## config.mk

```make
export PLATFORM = asap7
export DESIGN_NAME = da_column_filter
export DESIGN_NICKNAME = d
export VERILOG_FILES = /design/src/rtl/da_column_filter.sv
export SDC_FILE = /design/constraint.sdc
export NUM_CORES = 1
export LEC_CHECK = 0
export ABC_CLOCK_PERIOD_IN_PS = 660
export BUFFER_PORTS_ARGS = -buffer_cell BUFx2_ASAP7_75t_R
export CORE_MARGIN = 2
export CORE_UTILIZATION = 42
export CORNER = BC
export CTS_CLUSTER_DIAMETER = 50
export DETAILED_ROUTE_END_ITERATION = 8
export MAX_ROUTING_LAYER = M5
export SETUP_SLACK_MARGIN = 2.0
export SLEW_MARGIN = 20
export SYNTH_ARGS = -nofsm -noshare
export SYNTH_HDL_FRONTEND = slang
export SYNTH_SLANG_ARGS = --single-unit
```

## constraint.sdc

```tcl
# times in ps, capacitances in fF
create_clock -name clk -period 660 [get_ports clk]
set_input_delay 33 -clock clk [delete_from_list [all_inputs] [get_ports clk]]
set_output_delay 33 -clock clk [all_outputs]
set_load 5 [all_outputs]
```

## src/rtl/da_column_filter.sv

```systemverilog
// Bit-serial distributed-arithmetic column filter: signed dot product of KERNEL_H
// unsigned pixels with loadable signed weights, using one 16-entry LUT per 4-tap group.
module da_column_filter #(
    parameter int PIX_W    = 8,
    parameter int KERNEL_H = 7,
    parameter int WEIGHT_W = 5,
    parameter int OUT_W    = 16
) (
    input  logic                         clk,
    input  logic                         rst_n,
    input  logic                         w_load,
    input  logic [KERNEL_H*WEIGHT_W-1:0] w_data,
    input  logic                         in_valid,
    output logic                         in_ready,
    input  logic [KERNEL_H*PIX_W-1:0]    in_data,
    output logic                         out_valid,
    input  logic                         out_ready,
    output logic signed [OUT_W-1:0]      out_data,
    output logic                         out_ovf
);

    localparam int NGRP  = (KERNEL_H + 3) / 4;
    localparam int LUT_W = WEIGHT_W + 2;
    localparam int ACC_W = PIX_W + WEIGHT_W + $clog2(KERNEL_H) + 1;
    localparam int EXT_W = ((ACC_W > OUT_W) ? ACC_W : OUT_W) + 1;
    localparam int CNT_W = (PIX_W > 1) ? $clog2(PIX_W) : 1;
    localparam int WP_W  = NGRP * 4 * WEIGHT_W;

    localparam logic [1:0] ST_IDLE = 2'd0;
    localparam logic [1:0] ST_BUSY = 2'd1;
    localparam logic [1:0] ST_DONE = 2'd2;

    localparam logic signed [EXT_W-1:0] SAT_MAX =
        $signed({{(EXT_W-OUT_W+1){1'b0}}, {(OUT_W-1){1'b1}}});
    localparam logic signed [EXT_W-1:0] SAT_MIN =
        $signed({{(EXT_W-OUT_W+1){1'b1}}, {(OUT_W-1){1'b0}}});

    // Sum of the group's weights selected by the set bits of idx.
    function automatic logic signed [LUT_W-1:0] lut_entry(
        input logic [WP_W-1:0] w,
        input int              g,
        input logic [3:0]      idx
    );
        logic signed [LUT_W-1:0] s;
        s = '0;
        for (int b = 0; b < 4; b++) begin
            s = s + (idx[b] ? LUT_W'($signed(w[(g*4+b)*WEIGHT_W +: WEIGHT_W]))
                            : LUT_W'(0));
        end
        return s;
    endfunction

    // Clip to the signed output range; MSB of the result is the overflow flag.
    function automatic logic [OUT_W:0] saturate(input logic signed [ACC_W-1:0] a);
        logic signed [EXT_W-1:0] e;
        logic [OUT_W:0]          r;
        e = EXT_W'(a);
        if (e > SAT_MAX) begin
            r = {1'b1, SAT_MAX[OUT_W-1:0]};
        end else if (e < SAT_MIN) begin
            r = {1'b1, SAT_MIN[OUT_W-1:0]};
        end else begin
            r = {1'b0, e[OUT_W-1:0]};
        end
        return r;
    endfunction

    logic [1:0]                  state_r;
    logic [CNT_W-1:0]            cnt_r;
    logic [KERNEL_H*PIX_W-1:0]   pix_r;
    logic signed [ACC_W-1:0]     acc_r;
    logic                        in_ready_r;
    logic                        out_valid_r;
    logic signed [OUT_W-1:0]     out_data_r;
    logic                        out_ovf_r;
    logic signed [LUT_W-1:0]     lut_r [NGRP][16];

    logic [WP_W-1:0]             w_pad_s;
    logic [NGRP*4-1:0]           tap_bits_s;
    logic signed [ACC_W-1:0]     part_s;
    logic signed [ACC_W-1:0]     acc_next_s;
    logic [OUT_W:0]              sat_s;
    logic                        accept_s;
    logic                        last_s;

    // Taps missing from the top group see zero weights.
    assign w_pad_s  = WP_W'(w_data);
    assign accept_s = (state_r == ST_IDLE) && in_valid;
    assign last_s   = (cnt_r == CNT_W'(PIX_W - 1));

    // Current bit of every pixel; the shift register presents bit k at each tap's LSB.
    always_comb begin
        tap_bits_s = '0;
        for (int t = 0; t < KERNEL_H; t++) begin
            tap_bits_s[t] = pix_r[t*PIX_W];
        end
    end

    // Partial sum across groups, weighted into the accumulator at bit position k.
    always_comb begin
        part_s = '0;
        for (int g = 0; g < NGRP; g++) begin
            part_s = part_s + ACC_W'(lut_r[g][tap_bits_s[g*4 +: 4]]);
        end
        acc_next_s = acc_r + (part_s <<< cnt_r);
        sat_s      = saturate(acc_next_s);
    end

    // Per-group LUTs, rewritten only while idle so a load lands before the first BUSY read.
    always_ff @(posedge clk or negedge rst_n) begin
        if (!rst_n) begin
            for (int g = 0; g < NGRP; g++) begin
                for (int i = 0; i < 16; i++) begin
                    lut_r[g][i] <= '0;
                end
            end
        end else if ((state_r == ST_IDLE) && w_load) begin
            for (int g = 0; g < NGRP; g++) begin
                for (int i = 0; i < 16; i++) begin
                    lut_r[g][i] <= lut_entry(w_pad_s, g, 4'(i));
                end
            end
        end
    end

    // Control FSM, serial datapath and registered outputs.
    always_ff @(posedge clk or negedge rst_n) begin
        if (!rst_n) begin
            state_r     <= ST_IDLE;
            cnt_r       <= '0;
            pix_r       <= '0;
            acc_r       <= '0;
            in_ready_r  <= 1'b1;
            out_valid_r <= 1'b0;
            out_data_r  <= '0;
            out_ovf_r   <= 1'b0;
        end else begin
            case (state_r)
                ST_IDLE: begin
                    if (accept_s) begin
                        pix_r      <= in_data;
                        acc_r      <= '0;
                        cnt_r      <= '0;
                        in_ready_r <= 1'b0;
                        state_r    <= ST_BUSY;
                    end
                end
                ST_BUSY: begin
                    acc_r <= acc_next_s;
                    pix_r <= pix_r >> 1;
                    if (last_s) begin
                        out_data_r  <= $signed(sat_s[OUT_W-1:0]);
                        out_ovf_r   <= sat_s[OUT_W];
                        out_valid_r <= 1'b1;
                        state_r     <= ST_DONE;
                    end else begin
                        cnt_r <= cnt_r + CNT_W'(1);
                    end
                end
                ST_DONE: begin
                    if (out_ready) begin
                        out_valid_r <= 1'b0;
                        in_ready_r  <= 1'b1;
                        state_r     <= ST_IDLE;
                    end
                end
                default: begin
                    state_r     <= ST_IDLE;
                    in_ready_r  <= 1'b1;
                    out_valid_r <= 1'b0;
                end
            endcase
        end
    end

    assign in_ready  = in_ready_r;
    assign out_valid = out_valid_r;
    assign out_data  = out_data_r;
    assign out_ovf   = out_ovf_r;

endmodule

```

# ---- After elaboration in Yosys (flattened, before gate mapping)
# Index checks and enable logic that the tools add are counted.
dict set report totals {
  regBits 233
  in_bits 96
  out_inout_bits 19
  word_cells 99
}
dict set report op_classes {
  n_addsub 18
  magnitude_cmp 4
  eq_ne 7
  n_shift 1
  mux 25
  n_bitwise 4
  reduce_logical 10
}
# operator count
set op_table {}
lappend op_table {{$pmux 56 s2} 1}
lappend op_table {{$bmux 7 s4} 2}
lappend op_table {{$mux 56} 1}
lappend op_table {{$add 5x5->6} 9}
lappend op_table {{$mux 17} 3}
lappend op_table {{$add 6x5->7} 5}
lappend op_table {{$pmux 17 s2} 1}
lappend op_table {{$mux 7} 4}
lappend op_table {{$add 17x17->17} 1}
lappend op_table {{$gt 17x16->1 const B} 1}
lappend op_table {{$lt 17x16->1 const B} 1}
lappend op_table {{$sshl 8x3->17} 1}
lappend op_table {{$reduce_and 3->1} 4}
lappend op_table {{$ge 5x5->1 const B} 2}
lappend op_table {{$add 7x7->8} 1}
lappend op_table {{$ne 2x2->1 const B} 4}
lappend op_table {{$add 7x5->7} 1}
lappend op_table {{$mux 2} 3}
lappend op_table {{$mux 3} 2}
lappend op_table {{$pmux 1 s3} 2}
lappend op_table {{$pmux 2 s3} 1}
lappend op_table {{$pmux 3 s2} 1}
lappend op_table {{$not 3->5} 1}
lappend op_table {{$not 4->5} 1}
lappend op_table {{10 further kinds} 16}

# ---- Logic depth before layout (Yosys ltp)
# Gate-level depths: netlist of run 1.
dict set report depth {
  ltp_word 10
  depth_mapped 29
  ltp_nobuf 26
}

# ---- Least setup slack after synthesis of run 1
# Ideal clock, no wire load.
dict set report synth_path {
  path_kind {register to register}
  startpoint {register pix_r[40]}
  endpoint {register out_data_r[10], in the netlist out_data[10]}
  setup_time_ps 15.2
  t_arrival_ps 588.9
  required_time_ps 644.8
  slack_ps 56.0
  stages_incl_launch_ff 26
  n_path_buf 3
  synth_period_minus_slack_ps 604.0
  cell_sequence {DFFASRHQNx1 > BUFx3 > BUFx2 > OA211x2 > OR3x1 > AND3x1 > FAx1 > INVx1 > OA211x2 > OR2x2 > MAJx2 > MAJx2 > FAx1 > INVx1 > AND2x2 > AO21x1 > AO32x1 > AO211x2 > AND2x2 > AO32x1 > AOI21x1 > OA21x2 > XNOR2x2 > BUFx6f > MAJx2 > AOI21x1}
}
dict set report synth_between {
  elab_chain_cells 10
  word_cells_on_any_way 11
  cone_classes {add/sub (2); order compare (2); shift (1); mux (5); bitwise (1)}
}
# item line_no
set synth_lines {}
lappend synth_lines {{start, declared} 70} ;# logic [KERNEL_H*PIX_W-1:0] pix_r;
lappend synth_lines {{start signal, assigned} 141} ;# pix_r <= in_data;
lappend synth_lines {{start signal, assigned} 150} ;# pix_r <= pix_r >> 1;
lappend synth_lines {{$not 3->5 (not written as such) *} 103} ;# part_s = part_s + ACC_W'(lut_r[g][tap_bits_s[g*4 +: 4]]);
lappend synth_lines {{$bmux 7 s4 *} 103}
lappend synth_lines {{$mux 7 (not written as such) * (2 in series)} 103}
lappend synth_lines {{$add 7x7->8 *} 103}
lappend synth_lines {{$sshl 8x3->17 *} 105} ;# acc_next_s = acc_r + (part_s <<< cnt_r);
lappend synth_lines {{$add 17x17->17 *} 105}
lappend synth_lines {{$lt 17x16->1} 60} ;# end else if (e < SAT_MIN) begin
lappend synth_lines {{$mux 17} 60}
lappend synth_lines {{$mux 17 *} 58} ;# if (e > SAT_MAX) begin
lappend synth_lines {{end signal, assigned} 152} ;# out_data_r <= $signed(sat_s[OUT_W-1:0]);
lappend synth_lines {{end, declared} 74} ;# logic signed [OUT_W-1:0] out_data_r;
# Mark *: on every way between the ends. The rest lies on a longest branch, timed or not. The select of a mux whose other input is x is not followed.
# A chain may end at the register's enable or synchronous reset.

# ---- Worst setup path after layout of run 1
dict set report layout_path {
  startpoint {register pix_r[16]}
  endpoint {register out_data_r[0], in the netlist out_data[0]}
}
dict set report layout_between {
  elab_chain_cells 10
  word_cells_on_any_way 11
  cone_classes {add/sub (2); order compare (2); shift (1); mux (5); bitwise (1)}
}
# item line_no
set layout_lines {}
lappend layout_lines {{$not 4->5 (not written as such) *} 103}
lappend layout_lines {{$bmux 7 s4 *} 103}
lappend layout_lines {{$mux 7 (not written as such) * (2 in series)} 103}
lappend layout_lines {{$add 7x7->8 *} 103}
lappend layout_lines {{$sshl 8x3->17 *} 105}
lappend layout_lines {{$add 17x17->17 *} 105}
lappend layout_lines {{$lt 17x16->1} 60}
lappend layout_lines {{$mux 17} 60}
lappend layout_lines {{$mux 17 *} 58}
# Marked as above.

==> results.json, run 1 <==
{
  "crit_chain": "INVx1, OA211x2, OR3x1, AO22x1, AND3x1, FAx1, INVx1, OA211x2, OR2x2, MAJx2, MAJx2, FAx1, INVx1, AND2x2, AO21x1, AO32x1, AO211x2, AND2x2, AO32x1, AOI21x1, OA21x2, XNOR2x2, MAJx2, AOI21x1",
  "drc": 0,
  "grt_start_max_net_pins": 94,
  "drt_iter0_drc": 394,
  "slowest_delay_ps": 47,
  "top_usage_layer": "M2",
  "drv_cap": 0,
  "fill_cells": 2727,
  "clockBufferDepth": 3,
  "start_util": 0.4261,
  "synth_area_leader_cell": "DFFASRHQNx1",
  "syn_area_per_cell_um2": 0.1435,
  "port_buffers": 114,
  "drive_gt1_frac": 0.3380,
  "slew_headroom": 0.2190,
  "use_m4": 0.01510,
  "dieArea_um2": 739.7,
  "cts_tree": "built",
  "tightest_slew_ps": 249.9,
  "dieHeight_um": 27.20,
  "status": "complete, no violations",
  "seq_area_um2": 86.43,
  "synth_top_area_share": 0.3824,
  "rsz0062_at_grt": "false",
  "cp.arrival_ps": 683,
  "yosys_register_bits": 228,
  "mostFrequentLayoutCells": "DFFASRHQNx1 (228), TIEHIx1 (228), BUFx2 (193)",
  "m2_usage": 0.2001,
  "vias": 15394,
  "finalHoldViolCount": 0,
  "hold_path.class": "in2reg",
  "dp_hpwl_um": 3655,
  "cts-buffers-inserted": 15,
  "area_delta_synth_final_pct": 13.07,
  "firstDrtPassIters": 4,
  "coreArea_um2": 530.4,
  "layout.nets": 2100,
  "globalRoutem3Util": 0.1603,
  "worstPathRequired_ps": 707,
  "critPathMaxFanout": 16,
  "fmax_ghz": 1.571,
  "routed_wl_um": 4984,
  "die_w_um": 27.20,
  "diodes": 0,
  "multi_input_area_um2": 123.4,
  "endpoint_kind": "register",
  "syn_area_um2": 226.0,
  "drv_slew": 0,
  "wl_per_cell_um": 2.354,
  "skew_ps": 8.429,
  "crit_path_start_kind": "register",
  "viasPerCell": 7.272,
  "grt.overflow.total": 0,
  "num_rows": 85,
  "root_buffer": "BUFx8",
  "finalSetupViolCount": 0,
  "gr-usage-all-layers": 0.1045,
  "synth.area.top_cells": "DFFASRHQNx1 (38%), AO21x1 (6.0%), FAx1 (6.0%)",
  "gp_congestion": 0.6282,
  "syn_inst": 1575,
  "io_pins": 115,
  "period_share": 0.9644,
  "synth_warnings": 1,
  "cts_htree_levels": 1,
  "critical_path_class": "reg2reg",
  "cts_resized": 0,
  "clock-sinks": 228,
  "critPathSlowestCell": "XNOR2x2",
  "worst_setup_hold_path_clk_slew_ps": 17,
  "period_needed_ps": 636.5,
  "clk_latency_ps": 68,
  "finalSetupTns_ps": 0,
  "grt_pass1_wl_um": 7773,
  "ys_types": 46,
  "antenna_left": 0,
  "seq_area_frac_synth": 0.3824,
  "first_global_vias": 14049
}
[per-layer routing]
layer | wire (um) | vias up | share of wire
M5 | 153 | 0 | 0.031
M2 | 2015 | 8916 | 0.40
M3 | 2449 | 741 | 0.49
M6 | 0 | 0 | 0
M4 | 366 | 90 | 0.073
M1 | - | 5647 | -
M7 | 0 | - | 0
[cell usage after synthesis (all sizes together)]
library cell	n
OA211	60
AOI21	81
XNOR2	47
NAND3	4
OA22	1
TIEHI	1
DFFASRHQN	228
FA	66
AO33	2
XOR2	18
OR2	24
AO211	18
AOI22	26
NOR2	78
OA221	1
OAI21	12
AND2	126
AOI211	5
NAND2	116
INV	164
OR3	21
AND3	45
AOI221	7
AO31	2
OA21	66
MAJ	26
AO21	154
AO22	3
AO32	15
NOR3	1
OAI22	21
AND4	5
OR4	8
OA31	8
AO221	8
BUF	107
[critical path: cells and delay by family (launching register included)]
family / cells / cell delay (ps)
AO/OA/AOI/OAI: 10 / 246
flip-flops: 1 / 44
buffers and inverters: 3 / 57
XOR/XNOR: 1 / 47
AND/OR/NAND/NOR: 5 / 98
adder cells (fa/ha/maj): 5 / 113
[path summary, 6_finish.rpt]
| path | startpoint | to | slack (ps) | cells past startpoint |
|---|---|---|---|---|
| hold reg to reg | pix_r[11] | pix_r[11] | 38 | 1 |
| setup reg to reg | pix_r[16] | out_data[0] | 23 | 24 |
| min in group asynchronous | rst_n | pix_r[44] | 2 | 3 |
| setup / recovery | pix_r[16] | out_data[0] | 23 | 24 |
| max in group asynchronous | rst_n | pix_r[13] | 503 | 4 |
| hold / removal | w_data[30] | lut_r[77] | 1 | 3 |
[registers in the layout (all words and copies together) (netlist names)]
register and count:
lut_r 131, pix_r 56, acc_r 17, out_data 16, cnt_r 3, state_r 2
in_ready 1, out_ovf 1, out_valid 1
[kinds of logic after synthesis]
kind of cell	count (synthesis)	synth area share
AOI/OAI and AO/OA	490	0.2550
and+or+nand+nor	428	0.1687
buffers and inverters	271	0.07257
DFF	228	0.3824
adders and majority gates	92	0.07470
xor gates and xnor gates	65	0.04638
other	1	0.0001935
[metrics by stage]
step	area, um2	hold WS, ps	std cells	utilization	setup slack [ps]
after floorplan	236.0	7.208	1802	-	55.96
after global placement	243.5	37.21	2010	0.4591	10.38
after detailed placement	243.5	37.82	2010	0.4591	3.357
after CTS	255.3	0.07443	2113	0.4813	11.01
after global routing	255.6	1.055	2117	0.4819	6.891
final	255.6	1.013	2117	0.4819	23.50
[repair_timing]
action,4_1_cts,5_1_grt
endpoints found under the hold margin,81,2
setup buffers,2,2
gates cloned,0,0
setup endpoints to repair,2,15
pin swaps,0,1
hold buffers,75,2
[layout make-up]
cell class | count | share of cell area
repair buffers | 226 | 0.06840
flip-flops and latches | 228 | 0.3382
clock inverters | 4 | 0.002567
inverters | 164 | 0.02852
well taps | 170 | 0.01940
tie cells | 228 | 0.03902
multi-input cells | 1075 | 0.4828
clock buffers | 22 | 0.02116
Power of run 1 is left out: the tool's default activity adds up to more than one toggle a clock period on the data nets, which glitch-free logic cannot reach.
==> inputs of run 2 (changes only) <==
--- a/config.mk
+++ b/config.mk
@@ -12,6 +12,7 @@
 export CORNER = BC
 export CTS_CLUSTER_DIAMETER = 50
 export DETAILED_ROUTE_END_ITERATION = 8
+export GPL_TIMING_DRIVEN = 0
 export MAX_ROUTING_LAYER = M5
 export SETUP_SLACK_MARGIN = 2.0
 export SLEW_MARGIN = 20
==> constraint.sdc (replaced) <==
# times in ps, capacitances in fF
create_clock -name clk -period 660 [get_ports clk]
set_input_delay 66 -clock clk [delete_from_list [all_inputs] [get_ports clk]]
set_output_delay 66 -clock clk [all_outputs]
set_load 5 [all_outputs]
==> run 2 against run 1 <==
First-iteration DRC count rose by 33%. Sequential share of layout area shrank 0.21 points. Clock skew grew 0.11 ps. Design area increased by 0.64%. Flip-flop and latch count unchanged. Critical path depth increased by 4. Cell count grew 0.19%. Core utilization increased by 0.31 points. Highest routed layer unchanged.
==> results.json, run 2 (synthesized netlist as in run 1, its figures left out) <==
{
  "diodes": 0,
  "startpoint": "pix_r[8]",
  "fmax_ghz": 1.562,
  "drive_gt1_frac": 0.3378,
  "firstDrtPassIters": 4,
  "dieHeight_um": 27.20,
  "crit_path_start_kind": "register",
  "clock-sinks": 228,
  "largest_register": "lut_r",
  "finalSetupViolCount": 0,
  "finalHoldViolCount": 0,
  "slew_headroom": 0.3536,
  "tightest_slew_ps": 206.9,
  "vias": 15961,
  "critPathTopFamily": "compound AO/OA/AOI/OAI gates",
  "grt_start_max_net_pins": 80,
  "crit_top_cell": "MAJx2",
  "die_w_um": 27.20,
  "cp.arrival_ps": 689,
  "num_rows": 85,
  "cts_htree_levels": 1,
  "slowest_delay_ps": 44,
  "drc": 0,
  "drt_iter0_drc": 524,
  "cp.depth": 28,
  "cts_tree": "built",
  "start_util": 0.4261,
  "drv_cap": 0,
  "reg_top3": "lut_r (131), pix_r (56), acc_r (17)",
  "area_delta_synth_final_pct": 13.80,
  "clk_latency_ps": 68,
  "root_buffer": "BUFx8",
  "largest_register_ff_count": 131,
  "gr-usage-all-layers": 0.1192,
  "clockBufferDepth": 3,
  "skew_ps": 8.542,
  "stdcell_count": 2121,
  "io_pins": 115,
  "critPathSlowestCell": "DFFASRHQNx1",
  "r2r-start": "pix_r[8]",
  "rsz0062_at_grt": "false",
  "worstPathRequired_ps": 709,
  "hold_path.class": "in2async",
  "dieArea_um2": 739.7,
  "cts-buffers-inserted": 15,
  "gp_congestion": 0.6410,
  "endpoint": "out_data[12]",
  "reg2reg_slack_ps": 20,
  "viasPerCell": 7.525,
  "dp.cells": 2084,
  "endpoint_kind": "register",
  "worst_setup_hold_path_clk_slew_ps": 16,
  "antenna_left": 0,
  "first_global_vias": 14308,
  "coreArea_um2": 530.4,
  "period_share": 0.9699,
  "r2r_cells": 28,
  "final_util": 0.4849,
  "grt.overflow.total": 0,
  "cp_num_buf_inv": 6,
  "wl_per_cell_um": 2.699,
  "critPathMaxFanout": 10,
  "dp_hpwl_um": 4352,
  "status": "complete, no violations",
  "critical_path_class": "reg2reg",
  "grt_pass1_wl_um": 8499,
  "layout.nets": 2107,
  "drv_slew": 0,
  "reg2reg_to": "out_data[12]",
  "routed_wl_um": 5725,
  "period_needed_ps": 640.1,
  "port_buffers": 109,
  "mostFrequentLayoutCells": "DFFASRHQNx1 (228), TIEHIx1 (228), BUFx2 (196)"
}
## run 2: how the worst min path moves through the flow
stage               startpoint   endpoint  cells after the start
detailed placement    pix_r[7]   pix_r[7]                      1
finish                   rst_n  pix_r[42]                      2
CTS                      rst_n  pix_r[42]                      2
global route             rst_n  pix_r[42]                      2
floorplan            pix_r[10]  pix_r[10]                      1
global placement     pix_r[18]  pix_r[18]                      1
## run 2: cell type report
type	instances	area (um2)
buffer	106	9.127
clock buffer	20	5.322
clock inverter	3	0.5686
fill	2774	273.2
inverter	164	7.290
multi-input combinational	1075	123.2
sequential	228	86.43
tap	170	4.957
tie	228	9.973
timing repair buffer	127	10.40
## run 2: timing repair
item                                   CTS  global route
resized for setup                        1             3
endpoints found under the hold margin    7             0
setup buffers                            3            11
hold buffers                             1             0
setup endpoints to repair               16            12
pin swaps                                1             4
## run 2: per-layer routing
layer / vias to the layer above / wire, um / GRT usage
M1: 5660 / - / -
M2: 9271 / 2204 / 0.2188
M3: 919 / 2811 / 0.1868
M4: 111 / 505 / 0.01985
M5: 0 / 204 / 0.01957
M6: 0 / 0 / -
M7: - / 0 / -
## run 2: per-stage QoR
| step | instance area [um2] | hold slack, ps | worst slack [ps] | TNS, ps |
|---|---|---|---|---|
| 2_1_floorplan | 236.0 | 36.48 | 55.96 | 0 |
| 3_3_place_gp | 248.9 | 37.36 | -15.34 | -145.7 |
| 3_5_place_dp | 249.9 | 37.80 | -15.43 | -149.4 |
| 4_1_cts | 256.1 | 8.941 | 6.111 | 0 |
| 5_1_grt | 257.2 | 10.41 | 3.874 | 0 |
| 6_report | 257.2 | 11.24 | 19.86 | 0 |
Power of run 2 is left out for the same reason.
